==> config.mk <==
export PLATFORM = ihp-sg13g2
export DESIGN_NAME = stream_channel_arbiter
export DESIGN_NICKNAME = d
export VERILOG_FILES = /design/src/rtl/stream_channel_arbiter.sv
export SDC_FILE = /design/constraint.sdc
export NUM_CORES = 1
export LEC_CHECK = 0
export ABC_AREA = 1
export BUFFER_PORTS_ARGS = -buffer_cell sg13g2_buf_2
export CAP_MARGIN = 20
export CORE_ASPECT_RATIO = 0.9
export CORE_MARGIN = 20
export CORE_UTILIZATION = 40
export DETAILED_ROUTE_END_ITERATION = 10
export PLACE_DENSITY_LB_ADDON = 0.3
export SLEW_MARGIN = 20
export SYNTH_ARGS = -nofsm -noshare
export SYNTH_HDL_FRONTEND = slang
export SYNTH_SLANG_ARGS = --single-unit
==> constraint.sdc <==
create_clock -name aclk -period 2 [get_ports aclk]
set_clock_uncertainty 0.05 [all_clocks]
set_input_delay 0.4 -clock aclk [delete_from_list [all_inputs] [get_ports aclk]]
set_output_delay 0.4 -clock aclk [all_outputs]
set_load 0.02 [all_outputs]
==> src/rtl/stream_channel_arbiter.sv <==
// Round-robin packet arbiter: merges NUM_CH AXI-Stream inputs onto one output
// with a single registered output stage, keeping each packet contiguous.
module stream_channel_arbiter #(
  parameter int DATA_WIDTH = 64,
  parameter int NUM_CH     = 5
) (
  input  logic                         aclk,
  input  logic                         areset,
  input  logic [NUM_CH*DATA_WIDTH-1:0] s_tdata,
  input  logic [NUM_CH-1:0]            s_tvalid,
  input  logic [NUM_CH-1:0]            s_tlast,
  output logic [NUM_CH-1:0]            s_tready,
  input  logic [NUM_CH-1:0]            ch_enable,
  output logic [DATA_WIDTH-1:0]        m_tdata,
  output logic                         m_tvalid,
  input  logic                         m_tready,
  output logic                         m_tlast,
  output logic [2:0]                   m_tdest,
  output logic [NUM_CH*16-1:0]         pkt_count
);

  localparam int IDX_W = 3;
  localparam int SLOTS = 1 << IDX_W;

  localparam logic [0:0] ST_IDLE = 1'b0;
  localparam logic [0:0] ST_BUSY = 1'b1;

  logic [0:0]            state_q, state_d;
  logic [IDX_W-1:0]      grant_q, grant_d;
  logic [IDX_W-1:0]      last_grant_q, last_grant_d;
  logic [DATA_WIDTH-1:0] m_tdata_q;
  logic                  m_tvalid_q;
  logic                  m_tlast_q;
  logic [IDX_W-1:0]      m_tdest_q;
  logic [15:0]           pkt_count_q [NUM_CH];

  logic [SLOTS-1:0]      req_pad, valid_pad, last_pad;
  logic [DATA_WIDTH-1:0] s_data [SLOTS];
  logic                  arb_hit;
  logic [IDX_W-1:0]      arb_pick, arb_idx;
  logic                  out_free, accept, accept_last;

  // Per-channel vectors are padded to a power of two so they can be indexed
  // directly by the 3-bit grant without range concerns.
  assign req_pad   = SLOTS'(s_tvalid & ch_enable);
  assign valid_pad = SLOTS'(s_tvalid);
  assign last_pad  = SLOTS'(s_tlast);

  for (genvar i = 0; i < SLOTS; i++) begin : g_slot
    if (i < NUM_CH) begin : g_used
      assign s_data[i] = s_tdata[i*DATA_WIDTH +: DATA_WIDTH];
    end else begin : g_unused
      assign s_data[i] = '0;
    end
  end

  for (genvar i = 0; i < NUM_CH; i++) begin : g_cnt
    assign pkt_count[i*16 +: 16] = pkt_count_q[i];
  end

  // Scan from farthest to nearest so the nearest requester after last_grant
  // is the one left in arb_pick.
  // NOTE: every signal written in always_comb gets a default first so no latch is inferred.
  always_comb begin
    arb_hit  = 1'b0;
    arb_pick = '0;
    arb_idx  = '0;
    for (int k = NUM_CH; k >= 1; k--) begin
      arb_idx = IDX_W'((int'(last_grant_q) + k) % NUM_CH);
      if (req_pad[arb_idx]) begin
        arb_hit  = 1'b1;
        arb_pick = arb_idx;
      end
    end
  end

  assign out_free    = !m_tvalid_q || m_tready;
  assign accept      = (state_q == ST_BUSY) && out_free && valid_pad[grant_q] && !areset;
  assign accept_last = accept && last_pad[grant_q];

  always_comb begin
    s_tready = '0;
    if ((state_q == ST_BUSY) && out_free && !areset) begin
      s_tready = NUM_CH'(SLOTS'(1) << grant_q);
    end
  end

  always_comb begin
    state_d      = state_q;
    grant_d      = grant_q;
    last_grant_d = last_grant_q;
    case (state_q)
      ST_IDLE: begin
        if (arb_hit) begin
          state_d      = ST_BUSY;
          grant_d      = arb_pick;
          last_grant_d = arb_pick;
        end
      end
      ST_BUSY: begin
        if (accept_last) begin
          state_d = ST_IDLE;
        end
      end
      default: state_d = ST_IDLE;
    endcase
  end

  // NOTE: sequential state uses non-blocking assignments so every register sees pre-edge values.
  always_ff @(posedge aclk) begin
    if (areset) begin
      state_q      <= ST_IDLE;
      grant_q      <= '0;
      last_grant_q <= IDX_W'(NUM_CH - 1);
      m_tvalid_q   <= 1'b0;
      m_tlast_q    <= 1'b0;
      m_tdest_q    <= '0;
      // NOTE: the data register and counters are reset too; they are outputs with defined reset values.
      m_tdata_q    <= '0;
      for (int i = 0; i < NUM_CH; i++) begin
        pkt_count_q[i] <= '0;
      end
    end else begin
      state_q      <= state_d;
      grant_q      <= grant_d;
      last_grant_q <= last_grant_d;
      if (accept) begin
        m_tdata_q  <= s_data[grant_q];
        m_tlast_q  <= last_pad[grant_q];
        m_tdest_q  <= grant_q;
        m_tvalid_q <= 1'b1;
      end else if (m_tready) begin
        m_tvalid_q <= 1'b0;
      end
      if (accept_last) begin
        pkt_count_q[grant_q] <= pkt_count_q[grant_q] + 16'd1;
      end
    end
  end

  assign m_tdata  = m_tdata_q;
  assign m_tvalid = m_tvalid_q;
  assign m_tlast  = m_tlast_q;
  assign m_tdest  = m_tdest_q;

endmodule

**Word-level counts from Yosys, hierarchy flattened**

Memory sizes are Yosys's and may differ from the RTL's. A register that Yosys moved wholly into a read port is not among the register bits.
Index checks and enable logic that the tools add are counted.

- Add/subtract/negate cells: 6
- Divide/modulo/power cells: 5
- Magnitude comparators: 7
- Shift-type cells: 1
- Mux-type cells: 43
- Bitwise gates (word level): 3
- Reduce and logical (&&, ||, !) cells: 11

Operators with widths:

| kind | number |
|---|---|
| $bmux 64 s3 | 1 |
| $mod 32x4->32 const B | 5 |
| $mux 64 | 2 |
| $lt 3x4->1 const B | 6 |
| $mux 3 | 8 |
| $mux 1 | 22 |
| $bmux 1 s3 | 7 |
| $add 16x1->16 const B | 1 |
| $mux 16 | 1 |
| $reduce_or 16->1 | 1 |
| $add 3x2->4 const B | 2 |
| $add 3x3->4 const B | 2 |
| $and 5x5->5 | 1 |
| $logic_and 1x1->1 | 5 |
| $mux 5 | 1 |
| $shl 1x3->5 const A | 1 |
| $add 3x1->4 const B | 1 |
| $ge 4x4->1 const B | 1 |
| $not 3->4 | 1 |
| $logic_not 1->1 | 2 |
| $pmux 1 s2 | 1 |
| $reduce_and 2->1 | 1 |
| $reduce_bool 2->1 | 1 |
| $logic_or 1x1->1 | 1 |
| $not 1->1 | 1 |

- Bits in registers: 76
- RAM bits: 80
- Bits of input ports: 338
- Logic and storage cells: 84
- Memories kept: 1

Memory list:

| memory | depth | width | rd ports | clocked after Yosys merged registers in | wr ports | line | text |
|---|---|---|---|---|---|---|---|
| pkt_count_q | 5 | 16 | 6 | 1 | 5 | 35 | `logic [15:0] pkt_count_q [NUM_CH];` |

**Depth between registers and ports, before layout**

- Depth in word-level cells: 12
- Gate-level depth with buffers: 18

**Least setup slack after synthesis**

OpenSTA, ideal clock, no wires.

- Kind: register -> register
- Start point: register with a tool-made name
- End point: memory pkt_count_q[0][14]
- Arrival time: 1689 ps
- Required time: 1832 ps
- Slack: 143 ps
- Cell stages (with the launch flop): 19
- Clock period less this slack: 1857 ps
- Cell sequence: dfrbpq_1 > buf_8 > inv_8 > nor2_2 > nand2_2 > nand2_1 > nand2_2 > nand2_2 > nand2_2 > nor3_2 > nand4_1 > buf_2 > nor3_2 > nand3_1 > nor2_1 > nand2b_2 > o21ai_1 > nand3_1 > nand2_1

RTL lines:

| what | line |
|---|---|
| to (decl) | 35 |

==> metrics.md <==
| Metric | Value |
|---|---|
| Netlist Area Pre-Place | 16500 um2 |
| Lkg Pwr | 1140 nW |
| Synth area leaders | dfrbpq_1 (47%), a22oi_1 (13%), o21ai_1 (10%) |
| Clk buf depth | 3 |
| Register area share after synthesis | 0.467 |
| Simple-gate portion of the synthesized area | 0.160 |
| Synth area leader | dfrbpq_1 |
| Power per cell area | 512 nW/um2 |
| Internal power | 8.68 mW |
| Switching Share | 0.309 |
| Routed Antenna Nets | 0 |
| Slew headroom | 0.862 |
| Final #Nets | 2300 |
| Port bufs | 491 |
| WL final | 61300 um |
| RePlAce Congestion | 0.651 |
| Post-synthesis compound-gate area fraction | 0.301 |
| Reg clk slew, reported paths | 0.03 ns |
| Global-route wire length before repair | 87800 um |
| Wire per inst | 31.2 um |
| Top-count cell post-synth | nand2_1 |
| Critical path required time | 2.18 ns |
| Final setup vio count | 0 |
| Ys Warns | 4 |
| TAP cells | 0 |
| Largest family of logic cells by synthesized area | compound AO/OA/AOI/OAI gates |
| Sequential power share | 0.395 |
| Worst-margin pin slew | 0.347 ns |
| Hold crit path type | in -> reg |
| Tmin final | 1.95 ns |
| Initial antenna violation count | 0 |
| Post-Syn Area per Cell | 14.2 um2 |
| Worst-Skew Late Latency | 0.38 ns |
| Post-synth top area share | 0.467 |
| Comb pwr share | 0.331 |
| Largest net degree at the start of global routing | 17 |
| Multiplexer share of the synthesized area | 0 |
| Core Util, Final | 0.608 |
| Flip-flop and latch count after synthesis | 157 |
| Post-CTS Hold Fix Bufs | 0 |
| Ys flop type | dfrbpq_1 |
| Failing checks | max-fanout violations |
| Drt drc | 0 |
| First drt pass iteration count | 4 |
| DP Wirelength | 51500 um |
| Via density | 5.90 |
| CP max FO | 4 |
| RSZ-0062 raised after global routing | yes |
| Vias in the first global route | 11500 |
| H-tree levels | 5 |
| Root Driver | buf_8 |
| VDD IR-drop max | 0.0134 V |
| Row cnt | 50 |
| CP endpoint kind | flip-flop |
| Initial cell density of the core | 0.408 |
| Run status | finished with violations |
| Fin. max-slew vios | 0 |
| Max-fanout violation count | 1 |
| Fraction of layout cells with a size suffix above 1 | 0.313 |
| CTS tree | built |
| Worst Setup Start Kind | flip-flop |
| CORE AREA | 40400 um2 |
| Area grow syn2layout | 49.1% |
| Xor and xnor area share after synthesis | 0.00705 |
| Clock Power Share | 0.275 |
| Cell count after placement | 1889 |
| Hold Crit Depth | 3 |
| Fmax | 0.512 GHz |
| Max Cap Viol | 0 |
| Ant diodes | 0 |
| Worst Reg-to-Reg Cells | 17 |
| Num ports | 492 |
| Clock Sinks | 157 |
| Finished Layout Cells | 1963 |
| P_sw | 3.89 mW |
| DR iter-0 viols | 719 |
| Crit Path Class | reg -> reg |
| Via count | 11600 |
| Most frequent cells after synthesis | nand2_1 (211), a22oi_1 (201), o21ai_1 (190) |
| Die height | 233 um |
| Die area | 59100 um2 |
| Cts bufs inserted | 49 |
| Final period util | 0.977 |
| Mapped Cells | 1161 |
| Cell variety after synth | 29 |
| Worst path arrival time | 2.14 ns |
| Die Wd | 254 um |
| Final Hold Fails | 0 |
| GR Overflow Total | 0 |
| All-Layer GR Usage | 0.132 |
## final cells by class
| class | instances | area, um2 |
|---|---|---|
| fill | 2226 | 15800 |
| tie | 157 | 1140 |
| timing repair buffer | 687 | 6060 |
| clock inverter | 3 | 16.3 |
| multi-input combinational | 849 | 7790 |
| sequential | 157 | 7700 |
| inverter | 61 | 359 |
| clock buffer | 49 | 1500 |
## per-layer routing
layer	part of all wire	vias up	GRT usage	routed length, um
Metal3	0.45	488	0.214	27700
Metal1	-	5716	-	-
Metal5	0.00044	-	0	27
Metal2	0.49	5383	0.319	30000
Metal4	0.058	4	0.00750	3570
## state kept, by name (all words and copies together) (netlist names), named ones only
signal / flops
grant_q: 3
m_tlast: 1
m_tdest: 3
state_q: 1
last_grant_q: 1
pkt_count_q: 80
m_tdata: 64
m_tvalid: 1
## cell usage in the layout (no fill, tap or decap), types with 23 or more instances in the layout
master | Yosys | layout
a21oi_1 | 109 | 106
a22oi_1 | 201 | 201
buf_1 | 80 | 165
buf_2 | 11 | 510
buf_8 | 1 | 40
dfrbpq_1 | 157 | 153
inv_1 | 59 | 57
nand2_1 | 211 | 204
nand2b_1 | 23 | 23
nor2_1 | 49 | 41
o21ai_1 | 190 | 190
tiehi | 1 | 157
## path summary, 6_finish.rpt
kind | from | endpoint | slack, ns
max | flip-flop | pkt_count_q[0][13]$_SDFFCE_PN0P_ | 0.05
min | s_tdata[298] | m_tdata[42]$_SDFFE_PP0P_ | 0.20
max reg2reg | flip-flop | pkt_count_q[0][13]$_SDFFCE_PN0P_ | 0.05
min reg2reg | state_q$_SDFF_PP0_ | state_q$_SDFF_PP0_ | 0.25
## per-stage QoR
step	hold WS, ns	setup slack (ns)	instance area [um2]	power, mW	TNS (ns)
after floorplan	0.233	0.143	17600	7.39	0
after global placement	0.244	0.00245	22700	8.89	0
after detailed placement	0.246	-0.0759	22700	8.97	-1.60
after CTS	0.181	0.00556	24400	12.5	0
after global routing	0.170	-0.0879	24600	13.2	-0.862
final	0.202	0.0454	24600	12.6	0
## critical path, cell delays in order, from the launching register on
cell and delay (ns):
dfrbpq_2 0.21, inv_8 0.03, nor2_2 0.11, buf_1 0.10, nand2_2 0.05, nand2_2 0.03, nand2_2 0.05, nand2_2 0.04
nand2_2 0.06, nor3_2 0.10, nand4_1 0.15, nor3_2 0.13, nand3_1 0.15, nor2_2 0.09, nand2b_2 0.08, xnor2_1 0.14
buf_2 0.14, o21ai_1 0.10
## power groups by stage
stage	registers [mW]	logic [mW]	clock network (mW)
final	4.96	4.16	3.46
after global placement	4.98	3.92	0
after detailed placement	4.99	3.98	0
after CTS	4.96	4.03	3.47
after global routing	4.99	4.57	3.62
after floorplan	5.11	2.29	0
## timing repair
action,4_1_cts,5_1_grt
pin swaps,8,14
gates resized for setup,9,32
hold endpoints to repair,0,0
endpoints found under the setup margin,21,90
cloned,0,0
setup buffers,14,9
## kinds of logic (layout without fill, tap and decap cells)
kind of cell	after synthesis	count (layout)
and+or+nand+nor	336	336
buffers and inverters	154	800
AOI/OAI and AO/OA	505	505
other	1	157
DFF	157	157
xor gates and xnor gates	8	8
Note: power is estimated with default switching activity, not from simulation.
